## src/rtl/div_16_8_seq_pkg.sv

```systemverilog
// Shared constants and types for the 16/8 sequential restoring divider.
//   DIVIDEND_W    : dividend / quotient width
//   DIVISOR_W     : divisor / remainder width
//   CNT_W         : iteration counter width (2**CNT_W > DIVIDEND_W)
//   LAST_ITER     : counter value on the final quotient-bit iteration
//   DIV_ZERO_QUOT : quotient reported for a zero divisor
//   state_t       : controller states
package div_16_8_seq_pkg;

    localparam int DIVIDEND_W = 16;
    localparam int DIVISOR_W  = 8;
    localparam int CNT_W      = 5;

    localparam logic [CNT_W-1:0]      LAST_ITER     = 5'd15;
    localparam logic [DIVIDEND_W-1:0] DIV_ZERO_QUOT = 16'hFFFF;

    typedef enum logic [1:0] {
        IDLE = 2'd0,
        CALC = 2'd1,
        DONE = 2'd2
    } state_t;

endpackage : div_16_8_seq_pkg

```

## src/rtl/div_16_8_seq_sub9_trial.sv

```systemverilog
// 9-bit trial subtractor for the restoring divider: diff = a - b computed as
// a + ~b + 1 with two 4-bit ripple adder stages plus a final 1-bit stage, so
// the path is built the same way as the multiplier's adders.
//   a      : minuend (shifted partial remainder)
//   b      : subtrahend (zero-extended divisor)
//   diff   : a - b modulo 2**9
//   borrow : 1 when a < b (trial result negative)
module sub9_trial (
    input  logic [8:0] a,
    input  logic [8:0] b,
    output logic [8:0] diff,
    output logic       borrow
);

    // 4-bit ripple-carry adder cell; returns {carry_out, sum[3:0]}.
    function automatic logic [4:0] add4(input logic [3:0] x,
                                        input logic [3:0] y,
                                        input logic       cin);
        logic [4:0] res;
        logic       c;
        c = cin;
        for (int i = 0; i < 4; i++) begin
            res[i] = x[i] ^ y[i] ^ c;
            c      = (x[i] & y[i]) | (x[i] & c) | (y[i] & c);
        end
        res[4] = c;
        return res;
    endfunction

    logic [4:0] lo_s;
    logic [4:0] mid_s;
    logic       top_sum_s;
    logic       top_cout_s;

    // Ripple a + ~b + 1 through two nibble cells and the ninth bit.
    always_comb begin
        lo_s       = add4(a[3:0], ~b[3:0], 1'b1);
        mid_s      = add4(a[7:4], ~b[7:4], lo_s[4]);
        top_sum_s  = a[8] ^ ~b[8] ^ mid_s[4];
        top_cout_s = (a[8] & ~b[8]) | (a[8] & mid_s[4]) | (~b[8] & mid_s[4]);
        diff       = {top_sum_s, mid_s[3:0], lo_s[3:0]};
        // No carry out of a + ~b + 1 means the subtraction wrapped.
        borrow     = ~top_cout_s;
    end

endmodule : sub9_trial

```

## src/rtl/div_16_8_seq.sv

```systemverilog
// Sequential restoring divider, 16-bit unsigned dividend / 8-bit unsigned
// divisor, one quotient bit per clock through a shared trial subtractor.
//   clk, rst_n          : rising-edge clock, async active-low reset
//   in_valid / in_ready : operand handshake (accept when both high)
//   dividend, divisor   : operands, sampled only at the accept edge
//   out_valid/out_ready : result handshake
//   quotient, remainder : result (held after the handshake)
//   div_zero            : result came from a zero divisor
module div_16_8_seq
    import div_16_8_seq_pkg::*;
(
    input  logic                  clk,
    input  logic                  rst_n,
    input  logic                  in_valid,
    output logic                  in_ready,
    input  logic [DIVIDEND_W-1:0] dividend,
    input  logic [DIVISOR_W-1:0]  divisor,
    output logic                  out_valid,
    input  logic                  out_ready,
    output logic [DIVIDEND_W-1:0] quotient,
    output logic [DIVISOR_W-1:0]  remainder,
    output logic                  div_zero
);

    state_t                  state_r;
    state_t                  state_nxt_s;
    logic [DIVIDEND_W-1:0]   q_r;
    logic [DIVISOR_W-1:0]    d_r;
    logic [DIVISOR_W:0]      r_r;
    logic [CNT_W-1:0]        cnt_r;
    logic                    in_ready_r;
    logic                    out_valid_r;
    logic [DIVIDEND_W-1:0]   quotient_r;
    logic [DIVISOR_W-1:0]    remainder_r;
    logic                    div_zero_r;

    logic                    accept_s;
    logic [DIVISOR_W:0]      shifted_s;
    logic [DIVISOR_W:0]      diff_s;
    logic                    borrow_s;
    logic [DIVISOR_W:0]      r_nxt_s;
    logic [DIVIDEND_W-1:0]   q_nxt_s;

    assign in_ready  = in_ready_r;
    assign out_valid = out_valid_r;
    assign quotient  = quotient_r;
    assign remainder = remainder_r;
    assign div_zero  = div_zero_r;

    sub9_trial u_trial (
        .a      (shifted_s),
        .b      ({1'b0, d_r}),
        .diff   (diff_s),
        .borrow (borrow_s)
    );

    // One restoring step: shift next dividend bit into R and keep the
    // subtraction only when it did not go negative.
    always_comb begin
        accept_s  = in_valid && in_ready_r;
        shifted_s = {r_r[DIVISOR_W-1:0], q_r[DIVIDEND_W-1]};
        if (borrow_s) begin
            r_nxt_s = shifted_s;
        end else begin
            r_nxt_s = diff_s;
        end
        q_nxt_s = {q_r[DIVIDEND_W-2:0], ~borrow_s};
    end

    // Controller state register.
    always_ff @(posedge clk or negedge rst_n) begin
        if (!rst_n) begin
            state_r <= IDLE;
        end else begin
            state_r <= state_nxt_s;
        end
    end

    // Controller next-state logic.
    always_comb begin
        state_nxt_s = state_r;
        case (state_r)
            IDLE: begin
                if (accept_s) begin
                    if (divisor == 8'd0) begin
                        state_nxt_s = DONE;
                    end else begin
                        state_nxt_s = CALC;
                    end
                end else begin
                    state_nxt_s = IDLE;
                end
            end
            CALC: begin
                if (cnt_r == LAST_ITER) begin
                    state_nxt_s = DONE;
                end else begin
                    state_nxt_s = CALC;
                end
            end
            DONE: begin
                if (out_valid_r && out_ready) begin
                    state_nxt_s = IDLE;
                end else begin
                    state_nxt_s = DONE;
                end
            end
            default: state_nxt_s = IDLE;
        endcase
    end

    // Datapath registers and registered handshake/result outputs.
    always_ff @(posedge clk or negedge rst_n) begin
        if (!rst_n) begin
            q_r         <= 16'd0;
            d_r         <= 8'd0;
            r_r         <= 9'd0;
            cnt_r       <= 5'd0;
            in_ready_r  <= 1'b1;
            out_valid_r <= 1'b0;
            quotient_r  <= 16'd0;
            remainder_r <= 8'd0;
            div_zero_r  <= 1'b0;
        end else begin
            // in_ready only rises the cycle after the result handshake.
            in_ready_r <= (state_nxt_s == IDLE);
            case (state_r)
                IDLE: begin
                    if (accept_s) begin
                        q_r   <= dividend;
                        d_r   <= divisor;
                        r_r   <= 9'd0;
                        cnt_r <= 5'd0;
                    end
                end
                CALC: begin
                    q_r   <= q_nxt_s;
                    r_r   <= r_nxt_s;
                    cnt_r <= cnt_r + 5'd1;
                    if (cnt_r == LAST_ITER) begin
                        quotient_r  <= q_nxt_s;
                        remainder_r <= r_nxt_s[DIVISOR_W-1:0];
                        div_zero_r  <= 1'b0;
                        out_valid_r <= 1'b1;
                    end
                end
                DONE: begin
                    // Entering DONE without a valid result only happens on
                    // the zero-divisor path; publish its fixed result here.
                    if (!out_valid_r) begin
                        quotient_r  <= DIV_ZERO_QUOT;
                        remainder_r <= q_r[DIVISOR_W-1:0];
                        div_zero_r  <= 1'b1;
                        out_valid_r <= 1'b1;
                    end else if (out_ready) begin
                        out_valid_r <= 1'b0;
                    end
                end
                default: begin
                    out_valid_r <= 1'b0;
                end
            endcase
        end
    end

endmodule : div_16_8_seq

```

## config.mk

```make
export PLATFORM = asap7
export DESIGN_NAME = div_16_8_seq
export DESIGN_NICKNAME = d
export VERILOG_FILES = /design/src/rtl/div_16_8_seq_pkg.sv /design/src/rtl/div_16_8_seq_sub9_trial.sv /design/src/rtl/div_16_8_seq.sv
export SDC_FILE = /design/constraint.sdc
export NUM_CORES = 1
export LEC_CHECK = 0
export BUFFER_PORTS_ARGS = -buffer_cell BUFx4_ASAP7_75t_R
export CAP_MARGIN = 25
export CELL_PAD_IN_SITES_DETAIL_PLACEMENT = 0
export CELL_PAD_IN_SITES_GLOBAL_PLACEMENT = 1
export CORE_MARGIN = 2
export CORE_UTILIZATION = 35
export CORNER = WC
export DETAILED_ROUTE_END_ITERATION = 8
export PLACE_DENSITY = 0.75
export SYNTH_ARGS = -nofsm -noshare
export SYNTH_HDL_FRONTEND = slang
export SYNTH_SLANG_ARGS = --single-unit
```

## constraint.sdc

```tcl
# times in ps, capacitances in fF
create_clock -name clk -period 1360 [get_ports clk]
set_input_delay 68 -clock clk [delete_from_list [all_inputs] [get_ports clk]]
set_output_delay 68 -clock clk [all_outputs]
set_load 0.5 [all_outputs]
```

## asap7_excerpts/config.mk

```make
# From asap7/config.mk (excerpt)
# A value set with ?= is a default, which the design's own settings replace.
export DONT_USE_CELLS          = *x1p*_ASAP7* *xp*_ASAP7*
export DONT_USE_CELLS          += SDF* ICG*
export MIN_ROUTING_LAYER       ?= M2
export MIN_CLK_ROUTING_LAYER   ?= M4
export MAX_ROUTING_LAYER       ?= M7
```

## asap7_excerpts/tech.lef

```lef
# From asap7/lef/asap7_tech_1x_201209.lef (excerpt)
LAYER M1
  TYPE ROUTING ;
  DIRECTION VERTICAL ;
  PITCH 0.036 ;
  WIDTH 0.018 ;
END M1
LAYER M2
  TYPE ROUTING ;
  DIRECTION HORIZONTAL ;
  WIDTH 0.018 ;
  PITCH 0.045 0.036 ;
END M2
LAYER M3
  TYPE ROUTING ;
  DIRECTION VERTICAL ;
  PITCH 0.036 ;
  WIDTH 0.018 ;
END M3
LAYER M4
  TYPE ROUTING ;
  DIRECTION HORIZONTAL ;
  PITCH 0.048 ;
  WIDTH 0.024 ;
END M4
LAYER M5
  TYPE ROUTING ;
  DIRECTION VERTICAL ;
  PITCH 0.048 ;
  WIDTH 0.024 ;
END M5
LAYER M6
  TYPE ROUTING ;
  DIRECTION HORIZONTAL ;
  PITCH 0.064 ;
  WIDTH 0.032 ;
END M6
LAYER M7
  TYPE ROUTING ;
  DIRECTION VERTICAL ;
  PITCH 0.064 ;
  WIDTH 0.032 ;
  TYPE ROUTING ;
  DIRECTION VERTICAL ;
END M7
# From asap7/lef/asap7sc7p5t_28_R_1x_220121a.lef (excerpt)
SITE asap7sc7p5t
  CLASS CORE ;
  SIZE 0.054 BY 0.270 ;
END asap7sc7p5t
```

## asap7_excerpts/setRC.tcl

```tcl
# From asap7/setRC.tcl (excerpt)
# Resistance in kohm and capacitance in fF, per um of wire. Final timing uses extracted values instead.
set_layer_rc -layer M2 -resistance 4.62311E-02 -capacitance 1.84542E-01
set_layer_rc -layer M3 -resistance 3.63251E-02 -capacitance 1.53955E-01
set_layer_rc -layer M4 -resistance 2.03083E-02 -capacitance 1.89434E-01
set_layer_rc -layer M5 -resistance 1.93005E-02 -capacitance 1.71593E-01
set_layer_rc -layer M6 -resistance 1.18619E-02 -capacitance 1.76146E-01
set_layer_rc -layer M7 -resistance 1.25311E-02 -capacitance 1.47030E-01
set_wire_rc -signal -resistance 3.23151E-02 -capacitance 1.73323E-01
set_wire_rc -clock -resistance 5.13971E-02 -capacitance 1.44549E-01
```

## asap7_excerpts/cells.lib

```liberty
/* Excerpt of the cell library that the flow read, with its values unchanged. Cells: for some kinds
   of gate, the type with the most total area after synthesis of run 1. It also covers part of the
   worst setup path after synthesis of run 1. Delay tables are given for some arcs of that path, cut
   to the rows and columns near its slews and loads. Of an arc's conditions, only those that set its
   delay on the path are kept. Units and nominal conditions, the same in each file, are given once.
   Everything else is left out. */
/* asap7/lib/NLDM/asap7sc7p5t_AO_RVT_SS_nldm_211120.lib.gz */
library (asap7sc7p5t_AO_RVT_SS_nldm_211120) {
  delay_model : table_lookup;
  capacitive_load_unit (1,ff);
  leakage_power_unit : "1pW";
  time_unit : "1ps";
  voltage_unit : "1V";
  nom_temperature : 100;
  nom_voltage : 0.63;
  operating_conditions (PVT_0P63V_100C) {
    process : 1;
    temperature : 100;
    voltage : 0.63;
  }
  cell (AOI221x1_ASAP7_75t_R) {
    area : 0.20412;
    leakage_power () {
      value : 1776.63;
    }
    pin (Y) {
      direction : output;
      function : "(!A1 * !B1 * !C) + (!A1 * !B2 * !C) + (!A2 * !B1 * !C) + (!A2 * !B2 * !C)";
      max_capacitance : 46.08;
    }
    pin (A1) {
      direction : input;
      capacitance : 0.820883;
    }
    pin (A2) {
      direction : input;
      capacitance : 0.775728;
    }
    pin (B1) {
      direction : input;
      capacitance : 0.822134;
    }
    pin (B2) {
      direction : input;
      capacitance : 0.782233;
    }
    pin (C) {
      direction : input;
      capacitance : 0.816621;
    }
  }
}
/* asap7/lib/NLDM/asap7sc7p5t_INVBUF_RVT_SS_nldm_220122.lib.gz */
library (asap7sc7p5t_INVBUF_RVT_SS_nldm_211120) {
  lu_table_template (delay_template_7x7_x1) {
    variable_1 : input_net_transition;
    variable_2 : total_output_net_capacitance;
  }
  cell (INVx1_ASAP7_75t_R) {
    area : 0.04374;
    leakage_power () {
      value : 707.158;
    }
    pin (Y) {
      direction : output;
      function : "!A";
      max_capacitance : 46.08;
      timing () {
        related_pin : "A";
        timing_sense : negative_unate;
        timing_type : combinational;
        cell_fall (delay_template_7x7_x1) {
          index_1 ("20, 40, 80");
          index_2 ("0.72, 1.44");
          values ( \
            "13.3213, 17.2632", \
            "17.9629, 23.5335", \
            "24.2246, 32.2549" \
          );
        }
      }
    }
    pin (A) {
      direction : input;
      capacitance : 0.578766;
    }
  }
}
/* asap7/lib/NLDM/asap7sc7p5t_OA_RVT_SS_nldm_211120.lib.gz */
library (asap7sc7p5t_OA_RVT_SS_nldm_211120) {
  lu_table_template (delay_template_7x7_x1) {
    variable_1 : input_net_transition;
    variable_2 : total_output_net_capacitance;
  }
  cell (OA21x2_ASAP7_75t_R) {
    area : 0.10206;
    pin (Y) {
      direction : output;
      function : "(A1 * B) + (A2 * B)";
      max_capacitance : 92.16;
      timing () {
        related_pin : "A2";
        timing_sense : positive_unate;
        timing_type : combinational;
        cell_fall (delay_template_7x7_x1) {
          index_1 ("20, 40, 80");
          index_2 ("1.44, 2.88");
          values ( \
            "40.2472, 45.5464", \
            "46.4492, 51.7218", \
            "56.8295, 62.3002" \
          );
        }
      }
    }
    pin (A1) {
      direction : input;
      capacitance : 0.513005;
    }
    pin (A2) {
      direction : input;
      capacitance : 0.542924;
    }
    pin (B) {
      direction : input;
      capacitance : 0.531608;
    }
  }
}
/* asap7/lib/NLDM/asap7sc7p5t_SEQ_RVT_SS_nldm_220123.lib */
library (asap7sc7p5t_SEQ_RVT_SS_nldm_220123) {
  lu_table_template (delay_template_7x7) {
    variable_1 : input_net_transition;
    variable_2 : total_output_net_capacitance;
  }
  cell (DFFASRHQNx1_ASAP7_75t_R) {
    area : 0.37908;
    leakage_power () {
      value : 4004.39;
    }
    pin (QN) {
      direction : output;
      function : "IQN";
      max_capacitance : 46.08;
      timing () {
        related_pin : "CLK";
        timing_sense : non_unate;
        timing_type : rising_edge;
        cell_fall (delay_template_7x7) {
          index_1 ("5, 10, 20");
          index_2 ("0.72, 1.44, 2.88, 5.76");
          values ( \
            "80.3453, 89.6984, 103.894, 124.444", \
            "82.1774, 91.5516, 105.75, 126.286", \
            "85.879, 95.2297, 109.433, 129.978" \
          );
        }
      }
    }
    pin (CLK) {
      direction : input;
      capacitance : 0.433982;
    }
    pin (D) {
      direction : input;
      capacitance : 0.527811;
    }
    pin (RESETN) {
      direction : input;
      capacitance : 0.704025;
    }
    pin (SETN) {
      direction : input;
      capacitance : 1.02641;
    }
    ff (IQN,IQNN) {
      clear : "!SETN";
      clocked_on : "CLK";
      next_state : "!D";
      preset : "!RESETN";
    }
  }
}
/* asap7/lib/NLDM/asap7sc7p5t_SIMPLE_RVT_SS_nldm_211120.lib.gz */
library (asap7sc7p5t_SIMPLE_RVT_SS_nldm_211120) {
  lu_table_template (delay_template_7x7_x1) {
    variable_1 : input_net_transition;
    variable_2 : total_output_net_capacitance;
  }
  cell (AND2x2_ASAP7_75t_R) {
    area : 0.08748;
    pin (Y) {
      direction : output;
      function : "(A * B)";
      max_capacitance : 92.16;
      timing () {
        related_pin : "A";
        timing_sense : positive_unate;
        timing_type : combinational;
        cell_fall (delay_template_7x7_x1) {
          index_1 ("40, 80, 160");
          index_2 ("1.44, 2.88, 5.76");
          values ( \
            "42.3114, 47.0452, 55.0957", \
            "54.4402, 59.4088, 67.629", \
            "70.7507, 76.2048, 84.874" \
          );
        }
      }
    }
    pin (A) {
      direction : input;
      capacitance : 0.447496;
    }
    pin (B) {
      direction : input;
      capacitance : 0.490388;
    }
  }
  cell (FAx1_ASAP7_75t_R) {
    area : 0.20412;
    pin (CON) {
      direction : output;
      function : "(!A * !B) + (!A * !CI) + (!B * !CI)";
      max_capacitance : 46.08;
      timing () {
        related_pin : "CI";
        timing_sense : negative_unate;
        timing_type : combinational;
        when : "(!A * B)";
        cell_rise (delay_template_7x7_x1) {
          index_1 ("10, 20, 40");
          index_2 ("0.72, 1.44, 2.88");
          values ( \
            "29.31, 38.8267, 57.3897", \
            "32.0129, 41.5366, 60.1928", \
            "38.159, 47.5405, 66.3862" \
          );
        }
      }
    }
    pin (SN) {
      direction : output;
      function : "(A * B * !CI) + (A * !B * CI) + (!A * B * CI) + (!A * !B * !CI)";
      max_capacitance : 46.08;
    }
    pin (A) {
      direction : input;
      capacitance : 1.68142;
    }
    pin (B) {
      direction : input;
      capacitance : 1.83977;
    }
    pin (CI) {
      direction : input;
      capacitance : 1.3961;
    }
  }
  cell (NAND2x1_ASAP7_75t_R) {
    area : 0.08748;
    leakage_power () {
      value : 1019.9;
    }
    pin (Y) {
      direction : output;
      function : "(!A) + (!B)";
      max_capacitance : 46.08;
    }
    pin (A) {
      direction : input;
      capacitance : 0.924899;
    }
    pin (B) {
      direction : input;
      capacitance : 0.924444;
    }
  }
  cell (NOR2x1_ASAP7_75t_R) {
    area : 0.08748;
    pin (Y) {
      direction : output;
      function : "(!A * !B)";
      max_capacitance : 46.08;
      timing () {
        related_pin : "B";
        timing_sense : negative_unate;
        timing_type : combinational;
        cell_fall (delay_template_7x7_x1) {
          index_1 ("40, 80, 160");
          index_2 ("2.88, 5.76");
          values ( \
            "33.9297, 48.0459", \
            "46.3748, 63.4005", \
            "64.1508, 87.6635" \
          );
        }
      }
    }
    pin (A) {
      direction : input;
      capacitance : 0.940205;
    }
    pin (B) {
      direction : input;
      capacitance : 0.955654;
    }
  }
}
```

## Use of the excerpt's cells after synthesis of run 1

Instances and area:

| cell type | count | total area (sq um) |
|---|---|---|
| DFFASRHQNx1 | 66 | 25.019 |
| AOI221x1 | 12 | 2.449 |
| INVx1 | 54 | 2.362 |
| NAND2x1 | 20 | 1.750 |
| FAx1 | 6 | 1.225 |
| OA21x2 | 11 | 1.123 |
| AND2x2 | 6 | 0.525 |
| NOR2x1 | 6 | 0.525 |
| other types (30) | 141 | 15.396 |
| total | 322 | 50.374 |

## Cell delays on the worst setup path before layout of run 1

OpenSTA, ideal clock, no wires.

- Path kind: register to register
- Launch clock arrival: 0.0 ps

Arcs:

| cell type | pins | transitions | slew at the input (ps) | load capacitance (fF) | arc delay (ps) | output arrival (ps) |
|---|---|---|---|---|---|---|
| DFFASRHQNx1 | CLK->QN | rise->fall | 0.0 | 2.61 | 99.4 | 99.4 |
| AND2x2 | A->Y | fall->fall | 57.3 | 1.40 | 47.4 | 146.8 |
| FAx1 | CI->CON | fall->rise | 16.6 | 0.58 | 29.2 | 176.0 |
| INVx1 | A->Y | rise->fall | 60.4 | 1.40 | 27.6 | 203.6 |
| FAx1 | CI->CON | fall->rise | 28.8 | 0.58 | 32.9 | 236.4 |
| INVx1 | A->Y | rise->fall | 59.3 | 1.40 | 27.3 | 263.8 |
| FAx1 | CI->CON | fall->rise | 28.5 | 0.58 | 32.8 | 296.5 |
| INVx1 | A->Y | rise->fall | 59.3 | 1.40 | 27.3 | 323.9 |
| FAx1 | CI->CON | fall->rise | 28.5 | 0.58 | 32.8 | 356.6 |
| INVx1 | A->Y | rise->fall | 59.3 | 1.40 | 27.3 | 383.9 |
| FAx1 | CI->CON | fall->rise | 28.5 | 0.58 | 32.8 | 416.7 |
| INVx1 | A->Y | rise->fall | 59.3 | 1.40 | 27.3 | 444.0 |
| FAx1 | CI->CON | fall->rise | 28.5 | 1.78 | 48.6 | 492.6 |
| MAJx2 | C->Y | rise->rise | 87.8 | 4.51 | 64.4 | 557.0 |
| NOR2x1 | B->Y | rise->fall | 41.6 | 5.18 | 45.8 | 602.8 |
| OA21x2 | A2->Y | fall->fall | 61.5 | 1.69 | 53.0 | 655.8 |
| AOI221x1 | B1->Y | fall->rise | 20.4 | 0.53 | 21.2 | 677.0 |

- Arrival: 677.0 ps
- Data required time: 1320.5 ps
- Setup slack: 643.4 ps

==> flow_metrics.tcl, run 1 <==
set metrics [dict create \
    status "finished, final reports clean" \
    grt_pass1_vias 3172 \
    cts_hold_buffers 1 \
    syn_inst 322 \
    wirelength_um 1100 \
    post-route-min-period_ps 772 \
    seq_area_frac_synth 0.497 \
    rsz0062_at_grt "no" \
    m2_length_um 451 \
    tns_ps 0 \
    cp_cell_sequence "AND2x2, FAx1, INVx1, FAx1, INVx1, FAx1, INVx1, FAx1, INVx1, FAx1, INVx1, FAx1, MAJx2, NOR2x1, OA21x2, AOI221x1" \
    fin_skew_ps 6.59 \
    setup_viol 0 \
    path_max_fanout 8 \
    start_util 0.364 \
    cts_buffers 9 \
    avgSynthCellArea_um2 0.156 \
    startpoint_type "register" \
    area_delta_synth_final_pct 21.5 \
    cts.htree.levels 3 \
    final_nets 468 \
    root_buffer "BUFx4" \
    grt_use_total 0.0531 \
    clk_pin_slew_worst_paths_ps 34 \
    netlist_top_cells_area "DFFASRHQNx1 (50%), AOI221x1 (4.9%), INVx1 (4.7%), AOI22x1 (4.6%), NAND2x1 (3.5%)" \
    overflow 0 \
    syn_area_um2 50.4 \
    drv_slew 0 \
    die_area_um2 256 \
    fin_crit_sh 0.568 \
    setup_slack_ps 588 \
    portBuffers 54 \
    cts_buffer_depth 2 \
    yosys_warnings 1 \
    wl_m3_um 507 \
    via_per_inst 6.55 \
    die_h_um 16.0 \
    ys.flop_type "DFFASRHQNx1" \
    core-area_um2 139 \
    max_freq_mhz 1290 \
    drt_iter0_drc 104 \
    slowest_stage "DFFASRHQNx1" \
    dpl_cell_area_um2 59.3 \
    worstPathArrival_ps 827 \
    yosysUniqueCellTypes 38 \
    path_buf_inv 5 \
    io_pins 55 \
    critical_path.most_common_cell "FAx1" \
    cts_tree "done" \
    cp.required_ps 1414 \
    synth_top_area_frac 0.497 \
    final_area_um2 61.2 \
    cts_resized 0 \
    placementRows 43 \
    yosys-top-cells-count "DFFASRHQNx1 (66), INVx1 (54), NAND2x1 (20)" \
    dp_hpwl_um 799 \
    die_w_um 16.0 \
    hold_violations 0 \
    critPathTopFamily "adder cells" \
    grt_pass1_wl_um 1740 \
    clkLatencyLatePin_ps 91 \
    gp_congestion 0.541 \
    synth_most_common_cell "DFFASRHQNx1" \
    antenna_left 0 \
    synth_top_area_cell "DFFASRHQNx1" \
    wl_per_cell_um 2.09 \
    slowest_delay_ps 114 \
    fillCellCount 718 \
    synth-async-reset-ratio 1.00 \
    dr.pass1.iters 4 \
    critical_path_class "register to register" \
    clock-sinks 66 \
    cts_setup_buffers 0 \
    pre_cts_slack_ps 590 \
    tightest_slew_ps 281 \
    cap_violations 0 \
    diodes 0 \
    ys_ff_latch 66 \
    slew_headroom 0.121 \
    drive_above_1_share 0.273 \
    grt_start_max_net_pins 38 \
    hold_path_class "input pin to register" \
    dr_wl_m4_um 96 \
    holdWs_ps 20.9 \
    powerDensity_nw_per_um2 4400 \
    vias 3440 \
    ir_drop_mv 1.26 \
    drc 0 \
    p_total_w 0.000269 \
    end_kind "register" \
    power.leakage_nw 518 \
]
worst reg2reg max path, stage delays in order (launching register included):
cell         delay (ps)
DFFASRHQNx1         114
AND2x2               49
FAx1                 32
INVx1                29
FAx1                 34
INVx1                28
FAx1                 34
INVx1                29
FAx1                 34
INVx1                28
FAx1                 35
INVx1                29
FAx1                 52
MAJx2                68
NOR2x1               57
OA21x2               60
AOI221x1             24
metal layers:
layer  GRT usage  part of all wire
M7             0                 0
M6             0                 0
M5        0.0213             0.039
M4        0.0169             0.088
M3        0.0947              0.46
M2         0.128              0.41
power breakdown:
group | switching [W] | leakage [nW] | total, W | internal [W]
clock | 0.0000161 | 31.1 | 0.0000335 | 0.0000173
sequential | 0.0000247 | 164 | 0.000105 | 0.0000797
combinational | 0.0000615 | 323 | 0.000131 | 0.0000692
total | 0.000102 | 518 | 0.000269 | 0.000166
path summary, 6_finish.rpt:
path                                         startpoint  cells past startpoint  slack (ps)                  endpoint
worst min-delay path                         divisor[0]                      2          21        d_r[0]$_DFFE_PN0P_
min in group asynchronous                         rst_n                      2          24        d_r[3]$_DFFE_PN0P_
worst max register to register      q_r[15]$_DFFE_PN0P_                     16         588  remainder[6]$_DFFE_PN0P_
worst min register to register  quotient[0]$_DFFE_PN0P_                      1          88   quotient[0]$_DFFE_PN0P_
max in group asynchronous                         rst_n                      3        1156        r_r[6]$_DFFE_PN0P_
worst max-delay path                q_r[15]$_DFFE_PN0P_                     16         588  remainder[6]$_DFFE_PN0P_
flip-flops by register name, indices dropped and copies added (netlist names):
name,count
cnt_r,5
d_r,8
div_zero,1
in_ready,1
out_valid,1
q_r,16
quotient,16
r_r,8
remainder,8
state_r,2
cell families after synthesis:
kind of cell,Yosys count,synth area share
AOI/OAI and AO/OA,97,0.245
xor gates and xnor gates,2,0.00637
adders and majority gates,7,0.0269
buffers and inverters,80,0.0938
DFF,66,0.497
other,1,0.000868
and+or+nand+nor,69,0.130
per-stage QoR:
stage,util,cells
floorplan,-,387
global placement,0.428,508
detailed placement,0.428,508
CTS,0.442,525
global route,0.442,525
finish,0.442,525
final cells by class:
cell class	instances	area, um2	area share
Sequential cell	66	25.0	0.409
Multi-Input combinational cell	175	20.6	0.336
Timing Repair Buffer	58	5.80	0.0948
Tie cell	66	2.89	0.0472
Inverter	58	2.61	0.0426
Tap cell	86	2.51	0.0410
Clock buffer	13	1.57	0.0257
Clock inverter	3	0.233	0.00381
cell usage in the layout, fill, tap and decap left out, drive strengths merged:
cell        n
NOR3        1
NOR2        7
AND5        1
AOI21       9
DFFASRHQN  66
OA211      15
OR4         1
AO222       1
NAND2      20
AND3       16
XNOR2       1
BUF        71
AND4        1
AO32        2
INV        61
OR3        14
AO21       18
AND2        6
OR5         1
XOR2        1
AOI221     12
OAI22       1
OR2         1
TIEHI      66
OA21       11
MAJ         1
AOI22      16
AO221       3
OAI21       9
FA          6
(Power assumes the default switching activity.)
==> inputs of run 2 (changes only) <==
PLACE_DENSITY = 0.77   (was 0.75)
clock period = 640 ps   (was 1360 ps; I/O delays follow)
==> run 2 against run 1 <==
- the flow now finishes with violations (negative setup slack)
- first-iteration DRC count grew 0.96%
- cell area up 3.5%
- sequential share of layout area decreased by 1.4 points
- worst setup slack worse by 660 ps
- sequential cell count unchanged
- maximum frequency up 8.4%
- critical path depth grew 1
- non-clock buffer count grew 26
- combinational power grew 130%
- clock power up 120%
- register-to-register slack worse by 660 ps
==> flow_metrics.tcl, run 2 (synthesis results as in run 1) <==
set metrics [dict create \
    status "finished with violations" \
    violations "negative setup slack" \
    portBuffers 54 \
    fin_skew_ps 6.20 \
    hold_path_class "input pin to register" \
    cp.required_ps 724 \
    cts.htree.levels 3 \
    hold_violations 0 \
    grt_start_max_net_pins 67 \
    diodes 0 \
    p_int_w 0.000371 \
    die_w_um 16.0 \
    m2_length_um 439 \
    setup_slack_ps -72.5 \
    dr.pass1.iters 3 \
    clock-sinks 66 \
    end_kind "register" \
    start_util 0.364 \
    post-route-min-period_ps 712 \
    tightest_slew_ps 268 \
    grt_pass1_wl_um 1730 \
    grt_use_total 0.0526 \
    root_buffer "BUFx4" \
    clk_pin_slew_worst_paths_ps 31 \
    io_pins 55 \
    power.leakage_nw 555 \
    fin_crit_sh 1.11 \
    vias 3559 \
    antenna_left 0 \
    dr_wl_m4_um 94 \
    powerDensity_nw_per_um2 9330 \
    cts_buffer_depth 2 \
    core-area_um2 139 \
    dp_hpwl_um 810 \
    critical_path_class "register to register" \
    gp_congestion 0.548 \
    clkLatencyLatePin_ps 90 \
    die_area_um2 256 \
    wirelength_um 1100 \
    drt_iter0_drc 105 \
    dp.cells 522 \
    die_h_um 16.0 \
    wl_m3_um 512 \
    seqPwrFrac 0.367 \
    rsz0062_at_grt "yes" \
    p_clk_frac 0.126 \
    slew_headroom 0.162 \
    grt_pass1_vias 3265 \
    drive_above_1_share 0.316 \
    overflow 0 \
    layout_common_cells "DFFASRHQNx1 (66), TIEHIx1 (66), BUFx4 (63)" \
    wl_per_cell_um 1.99 \
    area_delta_synth_final_pct 25.8 \
    startpoint_type "register" \
    path_max_fanout 2 \
    drc 0 \
    fin_cells 551 \
    placementRows 43 \
    ir_drop_mv 3.13 \
    cts_tree "done" \
    tns_ps -1067 \
    combPwrFrac 0.507 \
    cap_violations 0 \
    final_nets 494 \
    pre_cts_slack_ps -71.8 \
    via_per_inst 6.46 \
    switchingPower_w 0.000220 \
    max_freq_mhz 1400 \
    drv_slew 0 \
    setup_viol 18 \
    worstPathArrival_ps 797 \
    p_sw_frac 0.372 \
    cts_buffers 9 \
]
## run 2: critical path, cell delays in order, from the launching register on
cell and delay, ps:
DFFASRHQNx1 95, AND2x2 42, FAx1 30, INVx1 28, FAx1 34, INVx1 28, FAx1 35, INVx1 29
FAx1 34, INVx1 28, FAx1 36, INVx1 31, FAx1 50, XOR2x2 57, AND3x1 27, OR2x2 36
OA211x2 48, AO21x2 39
## run 2: power groups by stage
stage	combinational, W	clock [W]	sequential [W]
2_1_floorplan	0.000234	0	0.000211
3_3_place_gp	0.000295	0	0.000219
3_5_place_dp	0.000298	0	0.000219
4_1_cts	0.000302	0.0000755	0.000217
5_1_grt	0.000319	0.0000791	0.000221
6_report	0.000300	0.0000747	0.000217
## run 2: metrics by stage
step,area (um2),hold WS (ps),power (W),utilization
2_1_floorplan,53.3,-10.8,0.000446,-
3_3_place_gp,60.5,83.4,0.000514,0.437
3_5_place_dp,60.5,84.5,0.000517,0.437
4_1_cts,63.2,0.712,0.000594,0.456
5_1_grt,63.4,1.68,0.000619,0.458
6_report,63.4,5.87,0.000592,0.458
## run 2: worst paths after layout
check | start | end | slack [ps] | cells after the start
setup / recovery | q_r[15]$_DFFE_PN0P_ | remainder[7]$_DFFE_PN0P_ | -72 | 17
hold / removal | dividend[14] | q_r[14]$_DFFE_PN0P_ | 6 | 4
setup reg to reg | q_r[15]$_DFFE_PN0P_ | remainder[7]$_DFFE_PN0P_ | -72 | 17
hold reg to reg | quotient[0]$_DFFE_PN0P_ | quotient[0]$_DFFE_PN0P_ | 87 | 1
max in group asynchronous | rst_n | in_ready$_DFF_PN1_ | 512 | 2
min in group asynchronous | rst_n | d_r[2]$_DFFE_PN0P_ | 13 | 2
## run 2: metal layers
metal | GRT usage | vias to the layer above | share of wire
M1 | - | 1293 | -
M2 | 0.120 | 2021 | 0.40
M3 | 0.0953 | 197 | 0.47
M4 | 0.0210 | 48 | 0.086
M5 | 0.0226 | 0 | 0.047
M6 | 0 | 0 | 0
M7 | 0 | - | 0
## run 2: layout make-up
cell class                      count  area [um2]
Multi-Input combinational cell    175        20.6
Sequential cell                    66        25.0
Inverter                           58        2.61
Tie cell                           66        2.89
Tap cell                           86        2.51
Fill cell                         706        75.2
Clock buffer                       16        1.92
Timing Repair Buffer               84        7.80
## run 2: repair_timing
item,CTS,global route
setup endpoints to repair,18,18
setup buffers,2,1
endpoints found under the hold margin,61,2
gates resized for setup,2,0
hold buffers,8,2
pin swaps,1,1
==> inputs of run 3 (changes only) <==
CORE_UTILIZATION = 34   (was 35)
PLACE_DENSITY = 0.76   (was 0.77)
==> run 3 against run 2 <==
- the run still ends with negative setup slack unresolved
- first-iteration DRC count increased by 0.95%
- clock power decreased by 9.2%
- count of clock-buffer cells in the layout fell by 3
- total power decreased by 1.4%
- worst setup slack got worse by 1.5 ps
- final cell count rose by 0.73%
- sequential power about the same
- cell area about the same
- critical path depth stayed put
- core utilization shrank 1.6 points
- largest power group unchanged
- critical path type unchanged
- non-clock buffer count is 2 higher
- global-route usage decreased by 0.061 points
==> flow_metrics.tcl, run 3 (synthesis results as in run 1) <==
set metrics [dict create \
    status "finished with violations" \
    violations "negative setup slack" \
    start_util 0.351 \
    grt_use_total 0.0520 \
    combPwrFrac 0.511 \
    die_area_um2 262 \
    clock-sinks 66 \
    slew_headroom 0.382 \
    area_delta_synth_final_pct 26.0 \
    p_int_w 0.000360 \
    path_max_fanout 2 \
    dpl_cell_area_um2 60.5 \
    tightest_slew_ps 198 \
    switchingPower_w 0.000223 \
    slowest_stage "DFFASRHQNx1" \
    layout_common_cells "DFFASRHQNx1 (66), TIEHIx1 (66), BUFx4 (63)" \
    setup_viol 18 \
    fin_skew_ps 6.25 \
    wirelength_um 1110 \
    cp.required_ps 723 \
    dp_hpwl_um 818 \
    worstPathArrival_ps 797 \
    cts_tree "done" \
    gp_congestion 0.543 \
    hold_violations 0 \
    post-route-util 0.442 \
    power.leakage_nw 551 \
    p_sw_frac 0.382 \
    drt_iter0_drc 106 \
    ir_drop_mv 2.23 \
    vias 3603 \
    setup_slack_ps -74.0 \
    slowest_delay_ps 95 \
    grt_pass1_wl_um 1730 \
    clk_pin_slew_worst_paths_ps 32 \
    p_clk_frac 0.116 \
    wl_per_cell_um 2.00 \
    final_area_um2 63.5 \
    cts_buffer_depth 2 \
    grt_start_max_net_pins 42 \
    drive_above_1_share 0.319 \
    portBuffers 54 \
    io_pins 55 \
    drc 0 \
    antenna_left 0 \
    drv_slew 0 \
    startpoint_type "register" \
    critical_path.most_common_cell "FAx1" \
    die_w_um 16.2 \
    fin_crit_sh 1.12 \
    clkLatencyLatePin_ps 91 \
    diodes 0 \
    via_per_inst 6.49 \
    cp_cell_sequence "AND2x2, FAx1, INVx1, FAx1, INVx1, FAx1, INVx1, FAx1, INVx1, FAx1, INVx1, FAx1, XOR2x2, AND3x1, OR2x2, OA211x2, AO21x2" \
    final_nets 496 \
    seqPwrFrac 0.373 \
    end_kind "register" \
    cts.htree.levels 3 \
    overflow 0 \
    cts_buffers 9 \
    core-area_um2 144 \
    grt_pass1_vias 3198 \
    hold_path_class "input pin to register" \
    fillCellCount 729 \
    dr.pass1.iters 4 \
    die_h_um 16.2 \
    critical_path_class "register to register" \
    rsz0062_at_grt "yes" \
    post-route-min-period_ps 714 \
    root_buffer "BUFx4" \
    powerDensity_nw_per_um2 9190 \
    max_freq_mhz 1400 \
    p_total_w 0.000583 \
    placementRows 44 \
    cap_violations 0 \
]
## run 3: cell types whose count changed in the layout (fill, tap and decap cells not counted)
cell,before,now
BUFx8,1,0
BUFx6f,1,2
BUFx2,30,31
BUFx3,2,1
INVx4,0,2
INVx3,1,2
BUFx10,3,2
## run 3: per-layer routing
layer,share of wire,global-route usage,wire (um),vias up
M7,0,0,0,-
M6,0,0,0,0
M5,0.042,0.0188,47,0
M4,0.078,0.0164,86,46
M3,0.48,0.0989,536,182
M2,0.40,0.120,440,2078
M1,-,-,-,1297
## run 3: worst paths after layout
path	from	to	slack, ps	depth (start not counted)
worst min-delay path	divisor[7]	d_r[7]$_DFFE_PN0P_	11	3
max in group asynchronous	rst_n	cnt_r[2]$_DFFE_PN0P_	522	5
worst max register to register	q_r[15]$_DFFE_PN0P_	remainder[7]$_DFFE_PN0P_	-74	17
worst min register to register	quotient[0]$_DFFE_PN0P_	quotient[0]$_DFFE_PN0P_	83	1
worst max-delay path	q_r[15]$_DFFE_PN0P_	remainder[7]$_DFFE_PN0P_	-74	17
min in group asynchronous	rst_n	in_ready$_DFF_PN1_	29	5
## run 3: layout make-up
| cell class | instances | area [um2] | area share |
|---|---|---|---|
| Sequential cell | 66 | 25.0 | 0.394 |
| Multi-Input combinational cell | 175 | 20.6 | 0.325 |
| Timing Repair Buffer | 86 | 8.00 | 0.126 |
| Tie cell | 66 | 2.89 | 0.0455 |
| Inverter | 58 | 2.61 | 0.0411 |
| Tap cell | 88 | 2.57 | 0.0404 |
| Clock buffer | 13 | 1.47 | 0.0232 |
| Clock inverter | 3 | 0.248 | 0.00391 |
## run 3: what timing repair did
item,CTS,global route
hold buffers,13,2
setup buffers,0,1
hold endpoints to repair,50,2
setup endpoints to repair,18,18
## run 3: power by group through the flow
| stage | clock, W | combinational (W) | sequential [W] |
|---|---|---|---|
| final | 0.0000678 | 0.000298 | 0.000217 |
| after global routing | 0.0000725 | 0.000316 | 0.000221 |
| after floorplan | 0 | 0.000234 | 0.000211 |
| after global placement | 0 | 0.000294 | 0.000219 |
| after CTS | 0.0000690 | 0.000300 | 0.000217 |
| after detailed placement | 0 | 0.000298 | 0.000220 |
## run 3: critical path, delay by kind of cell, from the launching register on
family                   cells  cell delay (ps)
adder cells (fa/ha/maj)      6              218
AO/OA/AOI/OAI                2               87
AND/OR/NAND/NOR              3              105
XOR/XNOR                     1               58
flip-flops                   1               95
buffers and inverters        5              143
## run 3: per-stage QoR
step	setup WS, ps	setup TNS, ps	hold WS, ps	cells
2_1_floorplan	-67.8	-954	-10.8	387
3_3_place_gp	-61.2	-869	73.7	523
3_5_place_dp	-72.1	-1066	73.8	523
4_1_cts	-79.8	-1185	0.133	552
5_1_grt	-113	-1810	4.71	555
6_report	-74.0	-1090	11.0	555
